$ cat config.mk
export PLATFORM = ihp-sg13g2
export DESIGN_NAME = vec_elem_serializer
export DESIGN_NICKNAME = d
export VERILOG_FILES = /design/src/rtl/vec_elem_serializer.sv
export SDC_FILE = /design/constraint.sdc
export NUM_CORES = 1
export LEC_CHECK = 0
export BUFFER_PORTS_ARGS = -buffer_cell sg13g2_buf_4
export CORE_ASPECT_RATIO = 1.25
export CORE_MARGIN = 35
export CORE_UTILIZATION = 45
export DETAILED_ROUTE_END_ITERATION = 12
export GPL_ROUTABILITY_DRIVEN = 0
export PLACE_DENSITY = 0.7
export SLEW_MARGIN = 20
export SYNTH_ARGS = -nofsm -noshare
export SYNTH_HDL_FRONTEND = slang
export SYNTH_SLANG_ARGS = --single-unit
$ cat constraint.sdc
create_clock -name CLK -period 1.2 [get_ports CLK]
set_input_delay 0.24 -clock CLK [delete_from_list [all_inputs] [get_ports CLK]]
set_output_delay 0.24 -clock CLK [all_outputs]
set_load 0.01 [all_outputs]
$ cat src/rtl/vec_elem_serializer.sv
`default_nettype none
// ============================================================================
// Module   : vec_elem_serializer
// Purpose  : Takes one NUM_ELEM*ELEM_WIDTH vector per enqueue and emits its
//            elements one per dequeue, lowest element first. A current
//            register plus a prefetch register let the next vector land
//            while the current one drains, so output has no gap between
//            vectors.
// Ports    : CLK, nRST        clock, synchronous active-low reset
//            in_enq__ENA      enqueue in_enq_v this cycle
//            in_enq_v         input vector, element k at [k*ELEM_WIDTH +: ELEM_WIDTH]
//            in_enq__RDY      prefetch register empty
//            out_deq__ENA     consume current element
//            out_deq__RDY     current register holds a vector
//            out_first        current element
//            out_first__RDY   same as out_deq__RDY
//            out_last         current element is the vector's last
// Revision : 1.0  initial release
// ============================================================================
module vec_elem_serializer #(
   parameter int ELEM_WIDTH = 32,
   parameter int NUM_ELEM   = 3
) (
   input  logic                           CLK,
   input  logic                           nRST,
   input  logic                           in_enq__ENA,
   input  logic [NUM_ELEM*ELEM_WIDTH-1:0] in_enq_v,
   output logic                           in_enq__RDY,
   input  logic                           out_deq__ENA,
   output logic                           out_deq__RDY,
   output logic [ELEM_WIDTH-1:0]          out_first,
   output logic                           out_first__RDY,
   output logic                           out_last
);

   localparam int                c_IDX_W    = (NUM_ELEM > 1) ? $clog2(NUM_ELEM) : 1;
   localparam logic [c_IDX_W-1:0] c_LAST_IDX = c_IDX_W'(NUM_ELEM - 1);

   logic [NUM_ELEM*ELEM_WIDTH-1:0] r_cur_data;
   logic [NUM_ELEM*ELEM_WIDTH-1:0] r_nxt_data;
   logic                           r_cur_valid;
   logic                           r_nxt_valid;
   logic [c_IDX_W-1:0]             r_idx;

   logic                           w_enq;
   logic                           w_deq;
   logic                           w_last;
   logic [ELEM_WIDTH-1:0]          w_elem [NUM_ELEM];

   // Firing conditions: an ENA without its RDY is ignored.
   assign w_enq  = in_enq__ENA  & ~r_nxt_valid;
   assign w_deq  = out_deq__ENA &  r_cur_valid;
   assign w_last = w_deq & (r_idx == c_LAST_IDX);

   always_ff @(posedge CLK) begin
      if (!nRST) begin
         r_cur_data  <= '0;
         r_nxt_data  <= '0;
         r_cur_valid <= 1'b0;
         r_nxt_valid <= 1'b0;
         r_idx       <= '0;
      end else if (!r_cur_valid) begin
         // EMPTY: a new vector goes straight into the current register.
         if (w_enq) begin
            r_cur_data  <= in_enq_v;
            r_cur_valid <= 1'b1;
            r_idx       <= '0;
         end
      end else if (!r_nxt_valid) begin
         // ONE: an enqueue on the last dequeue refills current directly,
         // otherwise it parks in the prefetch register.
         if (w_last) begin
            r_idx <= '0;
            if (w_enq) begin
               r_cur_data <= in_enq_v;
            end else begin
               r_cur_valid <= 1'b0;
            end
         end else begin
            if (w_deq) begin
               r_idx <= r_idx + c_IDX_W'(1);
            end
            if (w_enq) begin
               r_nxt_data  <= in_enq_v;
               r_nxt_valid <= 1'b1;
            end
         end
      end else begin
         // TWO: the prefetched vector is promoted when current finishes.
         if (w_last) begin
            r_cur_data  <= r_nxt_data;
            r_nxt_valid <= 1'b0;
            r_idx       <= '0;
         end else if (w_deq) begin
            r_idx <= r_idx + c_IDX_W'(1);
         end
      end
   end

   for (genvar k = 0; k < NUM_ELEM; k++) begin : g_elem
      assign w_elem[k] = r_cur_data[k*ELEM_WIDTH +: ELEM_WIDTH];
   end

   assign in_enq__RDY    = ~r_nxt_valid;
   assign out_deq__RDY   = r_cur_valid;
   assign out_first__RDY = r_cur_valid;
   assign out_first      = w_elem[r_idx];
   assign out_last       = r_cur_valid & (r_idx == c_LAST_IDX);

endmodule
`default_nettype wire

# Yosys cells after proc, flatten, opt, wreduce, memory -nomap -nowiden
# Index checks and enable logic that the tools add are counted.
# Widths: inputs -> output; s select.
[op_classes] n_lt_le_gt_ge=1 n_mux=19 n_eq_ne=3 addsub=1 reduce_logical=3 bitwise=7
[op_table] cell="$mux 96" count=5
[op_table] cell="$bmux 32 s2" count=1
[op_table] cell="$mux 32" count=2
[op_table] cell="$mux 2" count=4
[op_table] cell="$mux 1" count=7
[op_table] cell="$and 1x1->1" count=4
[op_table] cell="$reduce_and 4->1" count=1
[op_table] cell="$ge 3x3->1 const B" count=1
[op_table] cell="$ne 3x1->1 const B" count=1
[op_table] cell="$not 2->3" count=1
[op_table] cell="$add 2x1->2 const B" count=1
[op_table] cell="$eq 2x2->1 const B" count=1
[op_table] cell="$ne 2x1->1 const B" count=1
[op_table] cell="$not 1->1" count=2
[op_table] cell="$reduce_and 2->1" count=1
[op_table] cell="$reduce_bool 2->1" count=1
[totals] inputBits=100 elab_cells=39 ff_bits=196

# Logic depth before layout (Yosys ltp)
# Gate-level depths: netlist of run 1.
[depth] depth_word=6 depth_mapped=8

# Worst setup path after synthesis of run 1
# Ideal clock, no wire load.
[synth_timing] path_type="flip-flop to output port" start="reg r_idx[1]" end="out out_first[10]" slack_ns=0.168 arrival_time_ns=0.792 stages_incl_launch_ff=7 path_buffers=3 required_ns=0.960 path_cell_list="dfrbpq_1 > buf_8 > nor2b_1 > buf_1 > buf_1 > nand2_1 > o21ai_1"
[synth_via] elab_chain_cells=4
[synth_lines] item="start: declaration" line="43" rtl="logic [c_IDX_W-1:0] r_idx;"
[synth_lines] item="start signal: assignment" line="81" rtl="r_idx <= r_idx + c_IDX_W'(1);"
[synth_lines] item="start signal: assignment" line="95" rtl="r_idx <= r_idx + c_IDX_W'(1);"
[synth_lines] item="$not 2->3 (implied by the code)" line="107" rtl="assign out_first = w_elem[r_idx];"
[synth_lines] item="$bmux 32 s2" line="107"
[synth_lines] item="$mux 32 (implied by the code) (2 in series)" line="107"
[synth_lines] item="end: declaration" line="31" rtl="output logic [ELEM_WIDTH-1:0] out_first,"
# Every way passes these cells. The select of a mux whose other input is x is not followed.

# Worst setup path after layout of run 1
[layout_timing] start="reg r_idx[0]" end="out out_first[30]"
# The elaborated chain is that of the path after synthesis.

==> impl_metrics.toml, run 1 <==
[drt]
drc_errors = 0
ant_nets = 0
drt_iter0_markers = 801
routed_wl_um = 55620
post_drt_wl_per_cell_um = 29.55
wl_metal2_um = 29530
drt_pre_antenna_iters = 4
vias = 11500
route.metal4.wl_um = 3804
route.metal3.wl_um = 22260
vias_per_cell = 6.108

[synthesis]
yosysWarnings = 1
avgSynthCellArea_um2 = 15.91
ys_ff_latch = 196
ys_seq_area_share_pct = 44.06
synth.distinct_cells = 23
netlist_area_um2 = 21790
syn-instance-count = 1370

[hold_path]
hp-start = "in_enq_v[3]"
hold_path_class = "input port to flop"

[worst_setup_path]
crit_family = "buffers and inverters"
crit_path_end_kind = "output pin"
r2r-end = "r_cur_data[72]$_SDFFE_PN0P_"
worst-path-buf-inv = 4
crit_type = "flop to output pin"
crit_cells = 7
slowest_stage = "dfrbpq_2"
max_stage_delay_ns = 0.21
crit_path_end = "out_first[30]"
worst-path-max-fanout = 7
r2r_cells = 6
cp.arrival_ns = 1.28
cp-startpoint = "r_idx[0]$_SDFFE_PN0P_"
worstReg2RegStart = "r_idx[1]$_SDFFE_PN0P_"
cp.required_ns = 0.96
cp-start-kind = "flop"
worstPathCellList = "buf_8, buf_16, buf_1, nor2b_2, a21oi_2, o21ai_1, buf_4"
r2r_slack_ns = -0.03

[global_route]
grt_pass1_wl_um = 81420
grt_max_degree = 17
grt_pass1_vias = 11320
gr-usage-metal2_pct = 21.85
gr-usage-all-layers_pct = 8.311
metal4_usage_pct = 0.5744
overflow = 0
top_usage_layer = "Metal2"
antenna_found_initial = 0
metal3_usage_pct = 12.00

[layout]
area_delta_synth_final_pct = 35.97
post-route-util_pct = 62.24
layout-drive-gt1-share_pct = 20.62
seqCellArea_um2 = 9607
n_fill_cell = 2420
n_antenna_cell = 0
multi_input_comb_area_um2 = 10830
final_area_um2 = 29630
nets = 1980

[sta]
skew_ns = 0.005970
period_share_pct = 126.5
setup_viol = 57
setup_tns_ns = -9.404
rsz0062_at_grt = "true"
hold_viol_final = 0
slew-limit-headroom_pct = 89.65
min_period_ns = 1.518
max_clock_freq_ghz = 0.6587
drv_fanout = 1
worst_pin_slew_ns = 0.2594
final.setup.worst_slack_ns = -0.3181
slew_viol_final = 0

[floorplanning]
core_area_um2 = 47610
die_h_um = 316.1
fp-row-count = 64
die_width_um = 266.8
taps = 0
pin_count = 136
die-area_um2 = 84330
start_util_pct = 45.78

[outcome]
status = "complete, but fails checks"
violations = "max-fanout violations, negative setup slack"

[clock_network]
cts_tree = "done"
path_clk_slew_ns = 0.03
numCtsBuffers = 49
root_buffer = "buf_8"
insertion_delay_ns = 0.38
clkSinkCount = 196
cts_htree_levels = 5
clock_path_buffers = 3

[power]
power_w = 0.01891
power.density_nw_per_um2 = 638.1
peakVddDrop_mv = 13.79
seqPwrFrac_pct = 52.5
p_switching_w = 0.003803
switching_share_pct = 20.11
p_clk_share_pct = 31.9
comb_power_share_pct = 15.6
intPower_w = 0.01510
p_leak_nw = 1370

[place]
io_buffers = 135
dpl.hpwl_um = 43990
post_dp_cell_area_um2 = 26670

[job]
cap_violations = 0
-- what timing repair did --
item / CTS / global route
gates resized for setup: 47 / 111
pin swaps: 18 / 77
hold buffers: 0 / 0
setup buffers: 1 / 18
endpoints found under the setup margin: 70 / 175
-- power by group through the flow --
stage          clock network [W]  logic [W]  registers [W]
6_report                 0.00603    0.00295        0.00993
5_1_grt                  0.00635    0.00319        0.00997
4_1_cts                  0.00609    0.00277        0.00991
3_5_place_dp                   0    0.00269        0.00998
2_1_floorplan                  0    0.00159        0.00982
3_3_place_gp                   0    0.00264        0.00997
-- cell usage after synthesis --
cell / n / area share [%]
a21oi_1: 35 / 1.5
a221oi_1: 97 / 6.5
a22oi_1: 96 / 4.8
and2_1: 195 / 8.1
and4_1: 1 / 0.067
buf_1: 89 / 3.0
buf_2: 31 / 1.3
buf_4: 18 / 1.2
buf_8: 14 / 1.5
dfrbpq_1: 196 / 44
inv_1: 4 / 0.10
mux2_1: 96 / 8.0
nand2_1: 21 / 0.70
nand2b_1: 194 / 8.1
nand3_1: 1 / 0.042
nand3b_1: 15 / 0.87
nand4_1: 1 / 0.050
nor2_1: 98 / 3.3
nor2b_1: 35 / 1.5
nor3_1: 96 / 4.0
o21ai_1: 35 / 1.5
or2_1: 1 / 0.042
tiehi: 1 / 0.033
-- placed cells by master (no fill, tap or decap) --
master,n
o21ai_1,35
nand4_1,1
nand3_1,1
nand2_2,12
tiehi,196
nor2b_1,19
buf_4,163
nand2b_1,194
and2_1,194
a22oi_1,96
nand3b_1,15
a21oi_1,21
and2_2,1
and4_2,1
nor2b_2,16
inv_1,8
buf_2,41
a221oi_1,97
nand2_1,9
nor2_1,97
a21oi_2,14
buf_1,126
dfrbpq_2,3
nor3_1,96
or2_2,1
buf_8,94
dfrbpq_1,193
mux2_1,96
nor2_2,1
buf_16,41
-- final cells by class --
| cell class | count | area share (%) |
|---|---|---|
| multi-input cells | 1017 | 36.55 |
| flip-flops and latches | 196 | 32.42 |
| repair buffers | 416 | 21.01 |
| clock buffers | 49 | 5.076 |
| tie cells | 196 | 4.800 |
| clock inverters | 4 | 0.07347 |
| inverters | 4 | 0.07347 |
-- metal layers --
layer   up-vias  share of wire, %
Metal5        -             0.036
Metal4        4               6.8
Metal3      483                40
Metal2     5220                53
Metal1     5788                 -
-- flip-flops by register name, summed over array words and instances (netlist names) --
| name | cells |
|---|---|
| out_deq__RDY | 1 |
| r_cur_data | 96 |
| r_nxt_data | 96 |
| r_nxt_valid | 1 |
| r_idx | 2 |
-- worst min path at each step --
stage | endpoint | slack [ns] | cells past startpoint
after floorplan | r_cur_data[0]$_SDFFE_PN0P_ | 0.32 | 2
after global placement | r_cur_data[0]$_SDFFE_PN0P_ | 0.34 | 2
after detailed placement | r_cur_data[74]$_SDFFE_PN0P_ | 0.35 | 2
after CTS | r_nxt_data[80]$_SDFFE_PN0P_ | 0.1 | 3
after global routing | r_nxt_data[80]$_SDFFE_PN0P_ | 0.08 | 3
final | r_nxt_data[3]$_SDFFE_PN0P_ | 0.12 | 3
-- worst reg2reg max path, delay by kind of cell (launching register included) --
kind,cells,stage delay (ns)
compound gates,1,0.16
buf+inv,3,0.33
flops,1,0.23
simple gates,2,0.35
-- kinds of logic after synthesis --
group	synth area share, %
AO/OA/AOI/OAI	14.15
other	0.03331
buffers and inverters	7.069
multiplexers	7.993
AND/OR/NAND/NOR	26.69
flip-flops	44.06
-- per-stage QoR --
| step | hold slack (ns) | setup WS [ns] | std cells |
|---|---|---|---|
| after detailed placement | 0.3467 | -0.09872 | 1810 |
| after CTS | 0.09564 | -0.3177 | 1864 |
| after global routing | 0.08457 | -0.4063 | 1882 |
| after global placement | 0.3361 | -0.04381 | 1808 |
| final | 0.1216 | -0.3181 | 1882 |
| after floorplan | 0.3197 | 0.1683 | 1565 |
(Power assumes the default switching activity.)
==> inputs of run 2 (changes only) <==
- BUFFER_PORTS_ARGS: -buffer_cell sg13g2_buf_4 -> not set
- DONT_BUFFER_PORTS: not set -> 1
- PLACE_DENSITY: 0.7 -> 0.66
==> impl_metrics.toml, run 2 (synthesis gave the netlist of run 1 again) <==
[power]
power.density_nw_per_um2 = 662.6
p_leak_nw = 1451
peakVddDrop_mv = 21.57

[sta]
setup_viol = 58
period_share_pct = 125.1
hold_viol_final = 0
max_clock_freq_ghz = 0.6662
slew-limit-headroom_pct = 88.50
final.setup.worst_slack_ns = -0.3010
skew_ns = 0.007454
slew_viol_final = 0
rsz0062_at_grt = "true"
worst_pin_slew_ns = 0.2883
fin_hold_ws_ns = 0.04425
drv_fanout = 1
min_period_ns = 1.501

[drt]
drt_iter0_markers = 740
drt_pre_antenna_iters = 5
vias = 10940
routed_wl_um = 55670
post_drt_wl_per_cell_um = 32.31
ant_nets = 0
drc_errors = 0
vias_per_cell = 6.347

[worst_setup_path]
max_stage_delay_ns = 0.23
crit_path_end_kind = "output pin"
crit_type = "flop to output pin"
r2r_slack_ns = -0.04
cp-start-kind = "flop"
worst-path-max-fanout = 7
crit_family = "buffers and inverters"
worstPathCellList = "buf_8, buf_16, buf_16, nor2b_2, a21oi_2, o21ai_1, buf_2"
cp.required_ns = 0.96
cp.arrival_ns = 1.26
crit_path_frequent_cell = "buf_16"
worst-path-buf-inv = 4
slowest_stage = "dfrbpq_2"

[floorplanning]
taps = 0
die_width_um = 266.8
die_h_um = 316.1
start_util_pct = 45.78
die-area_um2 = 84330
core_area_um2 = 47610
fp-row-count = 64
pin_count = 136

[layout]
reg_top3 = "r_cur_data x96, r_nxt_data x96, r_idx x2"
area_delta_synth_final_pct = 28.60
layout-drive-gt1-share_pct = 14.86
n_fill_cell = 2450
n_antenna_cell = 0
layout_commonest_cell = "tiehi"
nets = 1821
final_cell_mix = "196 x tiehi, 194 x nand2b_1, 193 x and2_1, 193 x dfrbpq_1, 100 x buf_8"
final_area_um2 = 28030

[clock_network]
clock_path_buffers = 3
numCtsBuffers = 49
path_clk_slew_ns = 0.03
clkSinkCount = 196
insertion_delay_ns = 0.38
cts_tree = "done"
root_buffer = "buf_8"
cts_htree_levels = 5
postCtsHoldBufs = 0

[global_route]
overflow = 0
metal4_usage_pct = 0.2846
gr-usage-all-layers_pct = 8.176
top_usage_layer = "Metal2"
grt_pass1_wl_um = 79160
grt_pass1_vias = 10600
antenna_found_initial = 0
metal3_usage_pct = 11.97
gr-usage-metal2_pct = 21.56
grt_max_degree = 199

[outcome]
status = "complete, but fails checks"
violations = "max-fanout violations, negative setup slack"

[place]
post_dp_cell_area_um2 = 24400
dpl.hpwl_um = 41550
io_buffers = 0

[job]
cap_violations = 0

[hold_path]
hold_path_class = "input port to flop"
[run 2: through the flow]
step	TNS [ns]	worst slack, ns	power [W]	std cells	utilization [%]
final	-8.126	-0.3010	0.01857	1723	58.87
after global routing	-15.58	-0.4063	0.01914	1723	58.87
after CTS	-8.027	-0.2942	0.01836	1694	55.29
after detailed placement	-6.390	-0.2786	0.01224	1635	51.24
after global placement	-0.7543	-0.09108	0.01219	1633	51.21
after floorplan	0	0.1683	0.01141	1565	-
[run 2: final timing paths]
check | start | to | depth (start not counted)
worst max register to register | r_idx[0]$_SDFFE_PN0P_ | r_cur_data[63]$_SDFFE_PN0P_ | 7
worst min-delay path | out_deq__ENA | r_idx[1]$_SDFFE_PN0P_ | 3
worst max-delay path | r_idx[0]$_SDFFE_PN0P_ | out_first[16] | 7
worst min register to register | r_cur_data[93]$_SDFFE_PN0P_ | r_cur_data[93]$_SDFFE_PN0P_ | 2
[run 2: final cells by class]
type | instances | area, um2 | area share [%]
clock buffer | 49 | 1504 | 5.366
clock inverter | 4 | 21.77 | 0.07768
inverter | 4 | 21.77 | 0.07768
multi-input combinational | 1017 | 10760 | 38.37
sequential | 196 | 9607 | 34.28
tie | 196 | 1422 | 5.075
timing repair buffer | 257 | 4696 | 16.75
[run 2: what timing repair did]
action	CTS	global route
pin swaps	9	88
resized for setup	64	135
setup buffers	6	29
endpoints found under the setup margin	72	162
[run 2: worst reg2reg max path: cells and delay by family, from the launching register on]
family,cells,stage delay (ns)
AO/OA/AOI/OAI,1,0.19
buffers and inverters,4,0.40
flip-flops,1,0.24
AND/OR/NAND/NOR,2,0.24
[run 2: report_power, final]
group / switching [W] / total, W / internal, W
clock: 0.00208 / 0.00605 / 0.00397
combinational: 0.00122 / 0.00260 / 0.00138
sequential: 0.000337 / 0.00992 / 0.00959
[run 2: routing by layer]
layer | part of all wire (%) | routed length [um] | vias to the layer above
Metal3 | 40 | 22410 | 385
Metal2 | 54 | 30250 | 5083
Metal4 | 5.4 | 2998 | 2
Metal5 | 0.018 | 10 | -
Metal1 | - | - | 5466
==> inputs of run 3 (changes only) <==
- RECOVER_POWER: not set -> 100
==> impl_metrics.toml, run 3 (synthesis gave the netlist of run 1 again) <==
[layout]
n_antenna_cell = 0
final_cell_mix = "196 x tiehi, 194 x nand2b_1, 194 x dfrbpq_1"
area_delta_synth_final_pct = 28.23
reg_top3 = "r_cur_data x96, r_nxt_data x96, r_idx x2"
nets = 1821
stdcell_count = 1723
n_fill_cell = 2464
layout_commonest_cell = "tiehi"
layout-drive-gt1-share_pct = 14.68

[sta]
min_period_ns = 1.498
setup_viol = 119
worst_pin_slew_ns = 0.2925
drv_fanout = 1
max_clock_freq_ghz = 0.6674
fin_hold_ws_ns = 0.04487
skew_ns = 0.007079
hold_viol_final = 0
final.setup.worst_slack_ns = -0.2983
rsz0062_at_grt = "true"
slew_viol_final = 0
period_share_pct = 124.9
slew-limit-headroom_pct = 88.33

[drt]
vias = 11000
drt_pre_antenna_iters = 5
drc_errors = 0
routed_wl_um = 55650
ant_nets = 0
drt_iter0_markers = 783
vias_per_cell = 6.387
post_drt_wl_per_cell_um = 32.30

[power]
intPower_w = 0.01492
seqPwrFrac_pct = 53.5
peakVddDrop_mv = 21.72
comb_power_share_pct = 13.9
p_clk_share_pct = 32.6
switching_share_pct = 19.60
p_leak_nw = 1452
power.density_nw_per_um2 = 664.2
p_switching_w = 0.003639

[clock_network]
root_buffer = "buf_8"
cts_tree = "done"
insertion_delay_ns = 0.38
cts_htree_levels = 5
clock_path_buffers = 3
clkSinkCount = 196
numCtsBuffers = 49
path_clk_slew_ns = 0.03

[place]
dp.cells = 1635
dpl.hpwl_um = 41550
io_buffers = 0
place_worst_setup_slack_ns = -0.2786

[hold_path]
hold_path_class = "input port to flop"
min_to = "r_idx[1]$_SDFFE_PN0P_"
hp-start = "out_deq__ENA"
hold_depth = 3

[floorplanning]
die_h_um = 316.1
die_width_um = 266.8
fp-row-count = 64
core_area_um2 = 47610
die-area_um2 = 84330
pin_count = 136
start_util_pct = 45.78
taps = 0

[global_route]
grt_pass1_vias = 10600
overflow = 0
antenna_found_initial = 0
gr-usage-all-layers_pct = 8.176
grt_pass1_wl_um = 79160
grt_max_degree = 199

[worst_setup_path]
crit_family = "buffers and inverters"
crit_path_end_kind = "output pin"
max_stage_delay_ns = 0.22
slowest_stage = "dfrbpq_2"
r2r-end = "r_cur_data[63]$_SDFFE_PN0P_"
worst-path-max-fanout = 6
crit_type = "flop to output pin"
r2r_slack_ns = -0.05
cp.required_ns = 0.96
worst-path-buf-inv = 2
worstReg2RegStart = "r_idx[0]$_SDFFE_PN0P_"
cp.arrival_ns = 1.26
worstPathCellList = "buf_1, nor2b_1, a21oi_1, o21ai_1, buf_4"
r2r_cells = 7
cp-start-kind = "flop"

[outcome]
status = "complete, but fails checks"
violations = "max-fanout violations, negative setup slack"

[job]
cap_violations = 0
==> run 3: metrics by stage <==
step / util (%) / total power [W] / TNS [ns] / cell area, um2
2_1_floorplan: - / 0.01141 / 0 / 23210
3_3_place_gp: 51.21 / 0.01219 / -0.7543 / 24380
3_5_place_dp: 51.24 / 0.01224 / -6.390 / 24400
4_1_cts: 55.29 / 0.01836 / -8.027 / 26330
5_1_grt: 58.70 / 0.01913 / -22.08 / 27950
6_report: 58.70 / 0.01856 / -8.630 / 27950
==> run 3: how the worst max path moves through the flow <==
stage                                      from                          end  slack, ns  cells past startpoint
after detailed placement            in_enq__ENA  r_nxt_data[94]$_SDFFE_PN0P_      -0.28                      5
after global placement                     nRST   r_cur_data[0]$_SDFFE_PN0P_      -0.09                      5
after floorplan           r_idx[1]$_SDFFE_PN0P_                out_first[10]       0.17                      6
after CTS                 r_idx[0]$_SDFFE_PN0P_                out_first[30]      -0.29                      6
final                     r_idx[0]$_SDFFE_PN0P_                out_first[26]      -0.30                      5
after global routing      r_idx[0]$_SDFFE_PN0P_                out_first[26]      -0.41                      5
==> run 3: power by group through the flow <==
| stage | registers [W] | clock network, W | logic, W |
|---|---|---|---|
| finish | 0.00992 | 0.00605 | 0.00259 |
| global route | 0.00997 | 0.00636 | 0.00280 |
| CTS | 0.00992 | 0.00608 | 0.00236 |
| detailed placement | 0.00999 | 0 | 0.00226 |
| global placement | 0.00997 | 0 | 0.00222 |
| floorplan | 0.00982 | 0 | 0.00159 |
==> run 3: worst register-to-register path, stage delays in order (launching register included) <==
cell and delay [ns]:
dfrbpq_2 0.24, nand3b_1 0.13, buf_1 0.10, nand3_1 0.11, buf_2 0.13, buf_8 0.09
buf_4 0.09, a221oi_1 0.19
==> run 3: area by class of cell <==
type	count	area (um2)	share of cell area, %
Sequential cell	196	9605	34.37
Timing Repair Buffer	257	4619	16.53
Inverter	4	21.77	0.07791
Multi-Input combinational cell	1017	10750	38.47
Clock inverter	4	21.77	0.07791
Tie cell	196	1422	5.090
Clock buffer	49	1504	5.382
==> run 3: what timing repair did <==
| item | in CTS | in global routing |
|---|---|---|
| resized for setup | 64 | 135 |
| setup buffers | 6 | 29 |
| hold buffers | 0 | 0 |
| setup endpoints to repair | 72 | 162 |
| pin swaps | 9 | 88 |
==> run 3: routing by layer <==
| layer | vias to the layer above | share of wire, % | global-route usage [%] | wire length [um] |
|---|---|---|---|---|
| Metal5 | - | 0.025 | 0 | 14 |
| Metal4 | 2 | 5.7 | 0.2846 | 3183 |
| Metal3 | 433 | 40 | 11.97 | 22480 |
| Metal2 | 5102 | 54 | 21.56 | 29970 |
| Metal1 | 5467 | - | - | - |
